--- config.mk ---
export PLATFORM = asap7
export DESIGN_NAME = tff_count_ctrl
export DESIGN_NICKNAME = d
export VERILOG_FILES = /design/src/rtl/tff_count_ctrl.sv
export SDC_FILE = /design/constraint.sdc
export NUM_CORES = 1
export LEC_CHECK = 0
export ABC_CLOCK_PERIOD_IN_PS = 466
export BUFFER_PORTS_ARGS = -buffer_cell BUFx2_ASAP7_75t_R
export CORE_MARGIN = 1.2
export CORE_UTILIZATION = 48
export CORNER = WC
export DETAILED_ROUTE_END_ITERATION = 12
export PLACE_DENSITY = 0.88
export SYNTH_ARGS = -nofsm -noshare
export SYNTH_HDL_FRONTEND = slang
export SYNTH_SLANG_ARGS = --single-unit
--- constraint.sdc ---
# times in ps, capacitances in fF
create_clock -name clk -period 466 [get_ports clk]
set_input_delay 23.3 -clock clk [delete_from_list [all_inputs] [get_ports clk]]
set_output_delay 23.3 -clock clk [all_outputs]
set_load 5 [all_outputs]
--- src/rtl/tff_count_ctrl.sv ---
// Toggle-vector controller for a synchronous T flip-flop counter bank.
// Mirrors the bank count and publishes t_vec = q ^ q_next ahead of each edge.
module tff_count_ctrl #(
   parameter int WIDTH = 4
) (
   input  logic             clk,
   input  logic             rst,
   input  logic             en,
   input  logic             up,
   input  logic             load,
   input  logic [WIDTH-1:0] load_val,
   input  logic [WIDTH-1:0] mod_max,
   input  logic             oneshot,
   input  logic             start,
   input  logic             stop,
   output logic [WIDTH-1:0] q,
   output logic [WIDTH-1:0] t_vec,
   output logic             tc,
   output logic             busy,
   output logic             done
);

   // state  | meaning
   // IDLE   | stopped, waiting for start (reset state)
   // RUN    | counting on every enabled cycle
   // DONE   | one-shot wrap reached, count held
   typedef enum logic [1:0] {
      S_IDLE = 2'd0,
      S_RUN  = 2'd1,
      S_DONE = 2'd2
   } state_t;

   state_t           r_state;
   state_t           w_state_next;
   logic [WIDTH-1:0] r_q;
   logic             r_tc;
   logic             r_busy;
   logic             r_done;

   logic             w_step;
   logic             w_up_wrap;
   logic             w_dn_wrap;
   logic             w_dn_clamp;
   logic             w_wrap;
   logic [WIDTH-1:0] w_q_up;
   logic [WIDTH-1:0] w_q_dn;
   logic [WIDTH-1:0] w_q_step;
   logic [WIDTH-1:0] w_q_next;

   // Load and stop both suppress the count step; stop still steers the FSM.
   assign w_step     = (r_state == S_RUN) && en && !load && !stop;

   assign w_up_wrap  = (r_q >= mod_max);
   assign w_dn_wrap  = (r_q == '0);
   assign w_dn_clamp = (r_q > mod_max);

   assign w_q_up     = w_up_wrap ? '0 : (r_q + WIDTH'(1));

   // An out-of-range count pulls back to mod_max going down without a wrap.
   always_comb begin
      w_q_dn = r_q - WIDTH'(1);
      if (w_dn_wrap || w_dn_clamp) begin
         w_q_dn = mod_max;
      end
   end

   assign w_q_step   = up ? w_q_up : w_q_dn;
   assign w_wrap     = w_step && (up ? w_up_wrap : w_dn_wrap);

   always_comb begin
      w_q_next = r_q;
      if (load) begin
         w_q_next = load_val;
      end else if (w_step) begin
         w_q_next = w_q_step;
      end
   end

   always_comb begin
      w_state_next = r_state;
      case (r_state)
         S_IDLE: begin
            if (!stop && start) begin
               w_state_next = S_RUN;
            end
         end
         S_RUN: begin
            if (stop) begin
               w_state_next = S_IDLE;
            end else if (w_wrap && oneshot) begin
               w_state_next = S_DONE;
            end
         end
         S_DONE: begin
            if (stop) begin
               w_state_next = S_IDLE;
            end else if (start) begin
               w_state_next = S_RUN;
            end
         end
         default: w_state_next = S_IDLE;
      endcase
   end

   always_ff @(posedge clk or posedge rst) begin
      if (rst) begin
         r_state <= S_IDLE;
         r_q     <= '0;
         r_tc    <= 1'b0;
         r_busy  <= 1'b0;
         r_done  <= 1'b0;
      end else begin
         r_state <= w_state_next;
         r_q     <= w_q_next;
         r_tc    <= w_wrap;
         r_busy  <= (w_state_next == S_RUN);
         r_done  <= (w_state_next == S_DONE);
      end
   end

   // Gate on rst so a load strobe during reset cannot toggle the bank.
   assign t_vec = rst ? '0 : (r_q ^ w_q_next);
   assign q     = r_q;
   assign tc    = r_tc;
   assign busy  = r_busy;
   assign done  = r_done;

endmodule

# Word level (Yosys, flattened, before mapping)
# Cells that the tools add are included.
[classes] add_sub_neg=2 mul=0 div=0 n_lt_le_gt_ge=2 eq_ne=4 n_shift=0 mux=13 n_bitwise=1 reduce_logical=11
[op_table] cell="$mux 4" count=6
[op_table] cell="$mux 2" count=5
[op_table] cell="$logic_and 1x1->1" count=6
[op_table] cell="$pmux 2 s3" count=1
[op_table] cell="$add 4x1->4 const B" count=1
[op_table] cell="$eq 2x1->1 const B" count=2
[op_table] cell="$eq 2x2->1 const B" count=2
[op_table] cell="$ge 4x4->1" count=1
[op_table] cell="$gt 4x4->1" count=1
[op_table] cell="$logic_not 4->1" count=1
[op_table] cell="$sub 4x1->4 const B" count=1
[op_table] cell="$xor 4x4->4" count=1
[op_table] cell="$logic_not 1->1" count=2
[op_table] cell="$logic_not 2->1" count=1
[op_table] cell="$logic_or 1x1->1" count=1
[op_table] cell="$mux 1" count=1
[word_totals] ff_bits=9 latch_bits=0 ramBits=0 romBits=0 inputBits=16 word_cells=38 mem_count=0

# Depth between registers and ports, before layout
# Gate-level depths: netlist of run 1.
[logic_depth] depth_word=10 depth_mapped=8 ltp_nobuf=6

# Least setup slack after synthesis of run 1
# Ideal clock, no wire load.
[synth_path] kind="register to output" start="reg r_q[1], in the netlist q[1]" end="out t_vec[3]" t_arrival_ps=451.4 t_required_ps=442.7 path_slack_ps=-8.7 path_stages_with_launch=8 n_path_buf=1 cell_sequence="DFFASRHQNx1 > BUFx6f > AO31x2 > AOI211x1 > AO221x1 > AO32x1 > OA211x2 > OR3x1"
[synth_between] elab_chain_cells=8 word_cells_on_any_way=13 classes_between="add/sub (2); order compare (2); mux (6); bitwise (1); reduce/logical (2)"
[synth_lines] element="start, declared" line_no="35" rtl="logic [WIDTH-1:0] r_q;"
[synth_lines] element="start signal, assigned" line_no="114" rtl="r_q <= w_q_next;"
[synth_lines] element="$gt 4x4->1 / $logic_not 4->1 (equally long branches)" line_no="55, 54"
[synth_lines] element="$logic_or 1x1->1" line_no="62" rtl="if (w_dn_wrap || w_dn_clamp) begin"
[synth_lines] element="$mux 4" line_no="62"
[synth_lines] element="$mux 4 (*)" line_no="67" rtl="assign w_q_step = up ? w_q_up : w_q_dn;"
[synth_lines] element="$mux 4 (*)" line_no="74" rtl="end else if (w_step) begin"
[synth_lines] element="$mux 4 (*)" line_no="72" rtl="if (load) begin"
[synth_lines] element="$xor 4x4->4 (*)" line_no="122" rtl="assign t_vec = rst ? '0 : (r_q ^ w_q_next);"
[synth_lines] element="$mux 4 (*)" line_no="122"
[synth_lines] element="end, declared" line_no="17" rtl="output logic [WIDTH-1:0] t_vec,"
# Every way passes the cells marked *; elsewhere a longest branch is shown, timed or not.

# Worst setup path in the final report of run 1
[layout_path] start="reg r_q[0], in the netlist q[0]" end="out t_vec[1]"
# Same word-level chain as after synthesis.

==> impl_metrics.yaml, run 1 <==
outcome:
  status: "finished with violations"
  violations: "negative setup slack"
route:
  wirelength_m2_um: 106
  wl_per_cell_um: 1.58
  vias: 1213
  totalWireLength_um: 310
  wl_m4_um: 29
  drt-initial-drc-count: 24
  drt-pass1-iter-count: 2
  ant_nets: 0
  via_per_inst: 6.19
  wl_m3_um: 156
  drcViolationCount: 0
sta:
  clock_skew_ps: 2.98
  fin_crit_ps: 545
  setup_viol: 4
  finalMaxSlewViolations: 0
  timing.hold.ws_ps: 4.97
  post-route-period-util_pct: 117
  relSlewSlack_pct: 76.6
  tightest_slew_ps: 74.9
  rsz0062_at_grt: "true"
  finalWorstSetupSlack_ps: -78.9
  hold_viol_final: 0
  fmax_mhz: 1840
global_routing:
  grt_usage_pct: 6.67
  grt_pass1_vias: 1184
  grt.overflow.total: 0
  grt_max_degree: 14
  grt_pass1_wl_um: 515
clocking:
  htree_levels: 1
  path_clk_slew_ps: 24
  cts_buffer_depth: 2
  cts_root_buf: "BUFx2"
  cts_sinks: 7
  numCtsBuffers: 3
  clkLatencyLatePin_ps: 56
  cts_tree: "done"
flow_run:
  max-cap-violations: 0
placed_design:
  place_ws_ps: -24.9
  port-buffer-count: 26
  place_hpwl_um: 252
  place_area_um2: 17.8
  gp_congestion: 0.515
setup_path:
  r2r_slack_ps: 24
  critPathLaunchType: "flip-flop"
  worst_setup_path_end_kind: "output port"
  worstReg2RegEnd: "q[1]$_DFF_PP0_"
  reg2reg_from: "q[3]$_DFF_PP0_"
  crit_type: "flip-flop to output port"
  reg2reg_depth: 8
  startpoint: "q[0]$_DFF_PP0_"
  cp_data_required_time_ps: 443
  cp_data_arrival_time_ps: 522
  worst-path-max-fanout: 4
hold_path:
  holdPathEnd: "q[3]$_DFF_PP0_"
  whs_path_depth: 2
  hold_path.class: "primary input to flip-flop"
  min_from: "load_val[3]"
pwr:
  p_per_area_nw_per_um2: 3940
  clock_power_share_pct: 16.8
  intPower_uw: 41.7
  ir_drop_mv: 2.58
  power.switching_uw: 30.9
  p_sw_share_pct: 42.4
  p_leak_uw: 0.192
  p_comb_share_pct: 65.4
  p_seq_share_pct: 17.8
floorplan:
  start_util_pct: 51.2
  rows: 19
  io_pins: 27
  die_x_um: 7.78
  die_h_um: 7.78
  dieArea_um2: 60.6
  core_um2: 27.1
synthesis:
  synth_cell_types: 34
  synth_area_um2: 13.9
  dominantRegCellSynth: "DFFASRHQNx1"
  synth-async-reset-ratio_pct: 100
  seq_area_frac_synth_pct: 19.1
  synth_top_area_share_pct: 19.1
  synth.most_common_cell: "INVx1"
  synth_area_per_cell_um2: 0.125
  yosys_warnings: 1
  ys_ff_latch: 7
  syn_inst: 111
  synthTopCellsByArea: "DFFASRHQNx1, XNOR2x2, AOI211x1"
  synth_top_area_cell: "DFFASRHQNx1"
  synthTopCellsByCount: "INVx1, NOR2x1"
finish:
  syn_to_final_growth_pct: 32.9
  fill_cells: 137
  layout.nets: 175
  layout-drive-gt1-share_pct: 50.6
  n_antenna_cell: 0
  postLayoutCellArea_um2: 18.5
## registers in the layout (all words and copies together), names as in the netlist
signal,cells
q,4
busy,1
done,1
tc,1
## power by group through the flow
stage / Clock, µW / Combinational, µW / Sequential, µW
detailed placement: 0 / 45.3 / 13.1
global placement: 0 / 44.8 / 13.0
global route: 12.9 / 49.9 / 13.1
finish: 12.3 / 47.6 / 13.0
CTS: 12.5 / 47.3 / 12.9
floorplan: 0 / 35.8 / 12.4
## per-layer routing
layer,GRT usage [%],up-vias,share of wire (%)
M7,0,-,0
M2,13.6,643,34
M6,0,0,0
M4,2.01,22,9.4
M5,2.56,0,5.5
M1,-,474,-
M3,14.2,74,50
## cell type report
cell class	instances	area [µm²]	share of cell area, %
Multi-Input combinational cell	81	9.94	53.8
Timing Repair Buffer	46	3.62	19.6
Sequential cell	7	2.65	14.4
Tap cell	38	1.11	5.99
Inverter	13	0.569	3.08
Tie cell	7	0.306	1.66
Clock buffer	4	0.292	1.58
## layout by cell type, fill, tap and decap left out, drive strengths merged, types with 2 or more instances in the layout
| master | netlist | final |
|---|---|---|
| BUF | 9 | 50 |
| INV | 13 | 13 |
| XNOR2 | 10 | 10 |
| NOR2 | 8 | 8 |
| AO21 | 7 | 7 |
| AND2 | 7 | 7 |
| DFFASRHQN | 7 | 7 |
| TIEHI | 1 | 7 |
| AOI211 | 5 | 5 |
| AO32 | 5 | 5 |
| NAND2 | 5 | 5 |
| OR2 | 4 | 4 |
| OA21 | 3 | 3 |
| AO221 | 3 | 3 |
| OR3 | 3 | 3 |
| AO22 | 2 | 2 |
| AO211 | 2 | 2 |
| XOR2 | 2 | 2 |
| AND4 | 2 | 2 |
| AND3 | 2 | 2 |
## worst max path at each step
stage	endpoint	slack [ps]	cells after the start
after floorplan	t_vec[3]	-4	7
after global placement	t_vec[1]	-20	8
after detailed placement	t_vec[1]	-25	8
after CTS	t_vec[1]	-77	8
after global routing	t_vec[1]	-93	8
final	t_vec[1]	-79	8
## worst max-delay path: stages, from the launching register on
cell and delay, ps:
DFFASRHQNx1 117, AO21x1 50, AOI211x1 40, BUFx3 42, AOI211x1 32, AOI221x1 41
XNOR2x2 61, AO32x1 44, BUFx3 37
## metrics by stage
step	setup TNS, ps	instances	util, %	total power [µW]
final	-274	196	68.1	72.8
after global routing	-339	196	68.1	75.9
after CTS	-272	196	68.0	72.8
after detailed placement	-64.6	190	65.4	58.4
after global placement	-38.6	190	65.4	57.8
after floorplan	-4.04	117	-	48.2
## cells by family after synthesis
kind of cell,count (synthesis),synth area share [%]
XOR/XNOR,12,14.2
buffers and inverters,22,9.64
AO/OA/AOI/OAI,35,34.3
flip-flops,7,19.1
AND/OR/NAND/NOR,34,22.5
other,1,0.314
## timing repair
action / in CTS / in global routing
setup endpoints to repair: 4 / 4
setup buffers: 1 / 0
resized for setup: 10 / 1
pin swaps: 8 / 6
hold buffers: 1 / 0
endpoints found under the hold margin: 1 / 0
Power figures use the tool's default switching activity.
==> run 2, diff against run 1 <==
==> config.mk (replaced) <==
export PLATFORM = asap7
export DESIGN_NAME = tff_count_ctrl
export DESIGN_NICKNAME = d
export VERILOG_FILES = /design/src/rtl/tff_count_ctrl.sv
export SDC_FILE = /design/constraint.sdc
export NUM_CORES = 1
export LEC_CHECK = 0
export ABC_CLOCK_PERIOD_IN_PS = 530
export BUFFER_PORTS_ARGS = -buffer_cell BUFx2_ASAP7_75t_R
export CORE_MARGIN = 1.2
export CORE_UTILIZATION = 54
export CORNER = WC
export DETAILED_ROUTE_END_ITERATION = 12
export PLACE_DENSITY = 0.92
export SYNTH_ARGS = -nofsm -noshare
export SYNTH_HDL_FRONTEND = slang
export SYNTH_SLANG_ARGS = --single-unit
==> constraint.sdc (replaced) <==
# times in ps, capacitances in fF
create_clock -name clk -period 530 [get_ports clk]
set_input_delay 26.5 -clock clk [delete_from_list [all_inputs] [get_ports clk]]
set_output_delay 26.5 -clock clk [all_outputs]
set_load 5 [all_outputs]
==> run 2 against run 1 <==
The run still ends with negative setup slack unresolved. Combinational power fell by 12%. Via count grew 0.99%. Global-route usage increased by 0.68 points. Routed wire length grew 7.7%. Hold slack worse by 2.0 ps. Non-clock buffer count down 3. Count of clock-buffer cells in the layout stayed put. Setup slack better by 54 ps. Cell count decreased by 2.6%. Clock skew is 0.17 ps higher. Design area decreased by 1.8%. Core utilization is 6.3 points higher. Highest routed layer unchanged.
==> impl_metrics.yaml, run 2 (same netlist as run 1, synthesis figures left out) <==
outcome:
  status: "finished with violations"
  violations: "negative setup slack"
setup_path:
  worst_setup_path_end_kind: "output port"
  cpPeakStageDelay_ps: 103
  path_buf_inv: 3
  cp_data_arrival_time_ps: 528
  critPathTopFamily: "compound AO/OA/AOI/OAI gates"
  crit_chain: "BUFx3 > AO31x2 > AOI211x1 > BUFx3 > AOI211x1 > AO32x1 > OA211x2 > OR3x1 > BUFx3"
  crit_type: "flip-flop to output port"
  crit_top_cell: "BUFx3"
  critPathLaunchType: "flip-flop"
  cp_slowest_cell: "DFFASRHQNx1"
  worst-path-max-fanout: 3
  cp_data_required_time_ps: 503
sta:
  fmax_mhz: 1800
  setup_viol: 3
  post-route-period-util_pct: 105
  rsz0062_at_grt: "true"
  fin_crit_ps: 555
  tightest_slew_ps: 150
  finalWorstSetupSlack_ps: -24.8
  hold_viol_final: 0
  clock_skew_ps: 3.14
  finalMaxSlewViolations: 0
  relSlewSlack_pct: 53.2
floorplan:
  rows: 18
  dieArea_um2: 55.9
  io_pins: 27
  core_um2: 24.4
  die_x_um: 7.48
  start_util_pct: 57.0
  die_h_um: 7.48
finish:
  n_antenna_cell: 0
  syn_to_final_growth_pct: 30.5
  finish.utilization_pct: 74.4
  largest_register_ffs: 4
  layout-drive-gt1-share_pct: 49.7
  final_cells: 191
  mostFrequentLayoutCells: "BUFx2, INVx1, BUFx3"
  final_common_cell: "BUFx2"
  layout.nets: 172
global_routing:
  grt_max_degree: 14
  grt_usage_pct: 7.35
  grt.overflow.total: 0
  grt_pass1_vias: 1210
  grt_pass1_wl_um: 528
route:
  wl_m3_um: 168
  ant_nets: 0
  wl_m4_um: 36
  drcViolationCount: 0
  vias: 1225
  totalWireLength_um: 334
  drt-pass1-iter-count: 2
  wirelength_m2_um: 105
  via_per_inst: 6.41
  wl_per_cell_um: 1.75
  drt-initial-drc-count: 17
clocking:
  cts_tree: "done"
  path_clk_slew_ps: 25
  numCtsBuffers: 3
  cts_sinks: 7
  htree_levels: 1
  cts_buffer_depth: 2
  clkLatencyLatePin_ps: 57
  cts_hold_buf: 0
  cts_root_buf: "BUFx2"
pwr:
  p_comb_share_pct: 65.3
  p_sw_share_pct: 43.4
  power.switching_uw: 27.9
  p_leak_uw: 0.183
  p_per_area_nw_per_um2: 3540
  clock_power_share_pct: 17.0
  intPower_uw: 36.2
  ir_drop_mv: 2.04
  p_seq_share_pct: 17.7
placed_design:
  place_hpwl_um: 253
  dp.cells: 178
  port-buffer-count: 26
  gp_congestion: 0.524
flow_run:
  max-cap-violations: 0
hold_path:
  hold_path.class: "primary input to flip-flop"
==> run 2: layout make-up <==
cell class | count | area (µm²)
Sequential cell | 7 | 2.65
Multi-Input combinational cell | 81 | 9.99
Tap cell | 36 | 1.05
Clock buffer | 4 | 0.292
Fill cell | 124 | 6.25
Timing Repair Buffer | 43 | 3.30
Tie cell | 7 | 0.306
Inverter | 13 | 0.569
==> run 2: path summary, 6_finish.rpt <==
| check | from | to | slack [ps] | depth (start not counted) |
|---|---|---|---|---|
| setup / recovery | q[0]$_DFF_PP0_ | t_vec[3] | -25 | 9 |
| hold / removal | oneshot | done$_DFF_PP0_ | 3 | 2 |
| setup reg to reg | q[0]$_DFF_PP0_ | q[3]$_DFF_PP0_ | 77 | 9 |
| hold reg to reg | done$_DFF_PP0_ | done$_DFF_PP0_ | 125 | 2 |
| max in group asynchronous | rst | q[0]$_DFF_PP0_ | 487 | 2 |
| min in group asynchronous | rst | busy$_DFF_PP0_ | 7 | 2 |
==> run 2: timing repair <==
item	CTS	global route
pin swaps	11	5
gates resized for setup	10	1
setup endpoints to repair	4	4
setup buffers	8	1
==> run 2: power by group through the flow <==
stage	logic, µW	clock network (µW)	registers [µW]
floorplan	31.2	0	10.9
global placement	36.6	0	11.6
detailed placement	37.2	0	11.6
CTS	40.8	10.9	11.3
global route	43.8	11.6	11.5
finish	42.0	10.9	11.4
==> run 2: per-layer routing <==
metal,share of wire [%],global-route usage [%],vias up
M7,0,0,-
M6,0,0,0
M5,7.2,3.79,0
M4,11,3.48,20
M3,50,15.2,88
M2,31,13.4,649
M1,-,-,468
==> run 2: stage by stage <==
step	setup TNS, ps	instance area, µm²	hold slack (ps)	power [µW]	setup slack, ps
4_1_cts	-37.6	18.1	2.47	63.1	-15.6
2_1_floorplan	0	14.2	31.7	42.0	52.1
5_1_grt	-119	18.2	0.954	66.9	-41.7
3_3_place_gp	0	16.9	65.7	48.2	29.2
3_5_place_dp	0	16.9	66.7	48.9	19.5
6_report	-64.2	18.2	3.00	64.3	-24.8
==> run 3, diff against run 2 <==
--- a/config.mk
+++ b/config.mk
@@ -7,10 +7,12 @@
 export LEC_CHECK = 0
 export ABC_CLOCK_PERIOD_IN_PS = 530
 export BUFFER_PORTS_ARGS = -buffer_cell BUFx2_ASAP7_75t_R
+export CORE_ASPECT_RATIO = 1.2
 export CORE_MARGIN = 1.2
 export CORE_UTILIZATION = 54
 export CORNER = WC
 export DETAILED_ROUTE_END_ITERATION = 12
+export HOLD_SLACK_MARGIN = 12.0
 export PLACE_DENSITY = 0.92
 export SYNTH_ARGS = -nofsm -noshare
 export SYNTH_HDL_FRONTEND = slang
==> run 3 against run 2 <==
Highest routed layer unchanged. Non-clock buffer count grew 5. Core utilization grew 0.74 points. Routed wire length is 1.5% higher. Maximum frequency rose by 1.6%. Clock power about the same. Design area increased by 2.6%. Register-to-register slack got worse by 12 ps. First-iteration DRC count is 41% higher. The run still ends with negative setup slack unresolved. Sequential cell count unchanged.
==> impl_metrics.yaml, run 3 (same netlist as run 1, synthesis figures left out) <==
floorplan:
  die_x_um: 7.03
  rows: 20
  dieArea_um2: 56.0
  core_um2: 24.8
  start_util_pct: 56.1
  die_h_um: 7.96
  io_pins: 27
pwr:
  p_per_area_nw_per_um2: 3490
  power.switching_uw: 28.0
  p_comb_share_pct: 65.5
  clock_power_share_pct: 16.8
  p_sw_share_pct: 43.1
  ir_drop_mv: 1.56
  p_leak_uw: 0.190
  p_seq_share_pct: 17.7
  intPower_uw: 36.7
finish:
  largest_register_ffs: 4
  final_common_cell: "BUFx2"
  syn_to_final_growth_pct: 33.9
  layout-drive-gt1-share_pct: 51.2
  layout.nets: 177
  finish.utilization_pct: 75.1
  n_antenna_cell: 0
  final_cells: 200
  mostFrequentLayoutCells: "BUFx2, INVx1, BUFx3"
  postLayoutCellArea_um2: 18.6
clocking:
  cts_buffer_depth: 2
  htree_levels: 1
  clkLatencyLatePin_ps: 56
  cts_tree: "done"
  numCtsBuffers: 3
  path_clk_slew_ps: 25
  cts_sinks: 7
  cts_root_buf: "BUFx2"
sta:
  rsz0062_at_grt: "true"
  fin_crit_ps: 546
  hold_viol_final: 0
  tightest_slew_ps: 145
  fmax_mhz: 1830
  setup_viol: 4
  finalWorstSetupSlack_ps: -16.0
  finalMaxSlewViolations: 0
  clock_skew_ps: 3.17
  relSlewSlack_pct: 54.5
  post-route-period-util_pct: 103
global_routing:
  grt_max_degree: 14
  grt.overflow.total: 0
  grt_usage_pct: 8.01
  grt_pass1_vias: 1235
  grt_pass1_wl_um: 565
placed_design:
  gp_congestion: 0.521
  port-buffer-count: 26
  place_area_um2: 16.9
  dp.cells: 180
  place_hpwl_um: 267
route:
  ant_nets: 0
  drt-pass1-iter-count: 2
  totalWireLength_um: 339
  wl_per_cell_um: 1.70
  vias: 1225
  via_per_inst: 6.13
  drt-initial-drc-count: 24
  drcViolationCount: 0
flow_run:
  max-cap-violations: 0
setup_path:
  worst_setup_path_end_kind: "output port"
  crit_chain: "AO21x1 > AOI211x1 > BUFx3 > AOI211x1 > AOI221x1 > XNOR2x2 > AO32x1 > BUFx3"
  cp_data_required_time_ps: 503
  cpPeakStageDelay_ps: 120
  crit_type: "flip-flop to output port"
  worst-path-max-fanout: 5
  cp_data_arrival_time_ps: 519
  critPathLaunchType: "flip-flop"
  cp_slowest_cell: "DFFASRHQNx1"
hold_path:
  hold_path.class: "primary input to flip-flop"
outcome:
  violations: "negative setup slack"
  status: "finished with violations"
run 3: cell types whose count changed in the layout (fill, tap and decap cells not counted), sizes merged:
cell,change
BUF,+5
run 3: what timing repair did:
action | CTS | global route
setup endpoints to repair | 3 | 4
hold endpoints to repair | 10 | 0
pin swaps | 8 | 9
resized for setup | 7 | 3
hold buffers | 4 | 0
setup buffers | 8 | 4
run 3: per-layer routing:
layer	vias to the layer above	wire [µm]	track usage (%)
M1	479	-	-
M2	649	107	14.4
M3	79	181	18.8
M4	18	28	2.37
M5	0	22	3.23
M6	0	0	0
M7	-	0	0
run 3: cell type report:
class	count	area, µm²
Tap cell	40	1.17
Timing Repair Buffer	48	3.65
Tie cell	7	0.306
Multi-Input combinational cell	81	9.99
Fill cell	121	6.17
Sequential cell	7	2.65
Inverter	13	0.569
Clock buffer	4	0.292
run 3: power by group through the flow:
stage / sequential [µW] / combinational, µW / clock (µW)
after floorplan: 10.9 / 31.2 / 0
after global placement: 11.6 / 36.2 / 0
after detailed placement: 11.7 / 36.9 / 0
after CTS: 11.5 / 40.2 / 10.8
after global routing: 11.6 / 44.4 / 11.4
final: 11.5 / 42.5 / 10.9
run 3: path summary, 6_finish.rpt:
| check | startpoint | slack, ps | cells after the start | to |
|---|---|---|---|---|
| worst min-delay path | load_val[1] | 12 | 2 | q[1]$_DFF_PP0_ |
| worst min register to register | done$_DFF_PP0_ | 124 | 2 | done$_DFF_PP0_ |
| worst max-delay path | q[0]$_DFF_PP0_ | -16 | 8 | t_vec[1] |
| max in group asynchronous | rst | 459 | 3 | q[0]$_DFF_PP0_ |
| min in group asynchronous | rst | 34 | 3 | q[2]$_DFF_PP0_ |
| worst max register to register | q[0]$_DFF_PP0_ | 65 | 9 | q[1]$_DFF_PP0_ |
run 3: stage by stage:
step / setup TNS (ps) / hold slack [ps] / worst slack, ps / total power (µW)
after floorplan: 0 / 31.7 / 52.1 / 42.0
after global placement: 0 / 66.0 / 32.2 / 47.8
after detailed placement: 0 / 66.8 / 27.4 / 48.6
after CTS: -45.5 / 13.6 / -16.0 / 62.5
after global routing: -118 / 13.3 / -32.7 / 67.4
final: -50.0 / 12.4 / -16.0 / 64.9
run 3: critical path: cells and delay by family, from the launching register on:
| family | cells | cell delay (ps) |
|---|---|---|
| AOI/OAI and AO/OA | 5 | 203 |
| xor gates and xnor gates | 1 | 60 |
| buffers and inverters | 2 | 79 |
| DFF | 1 | 120 |
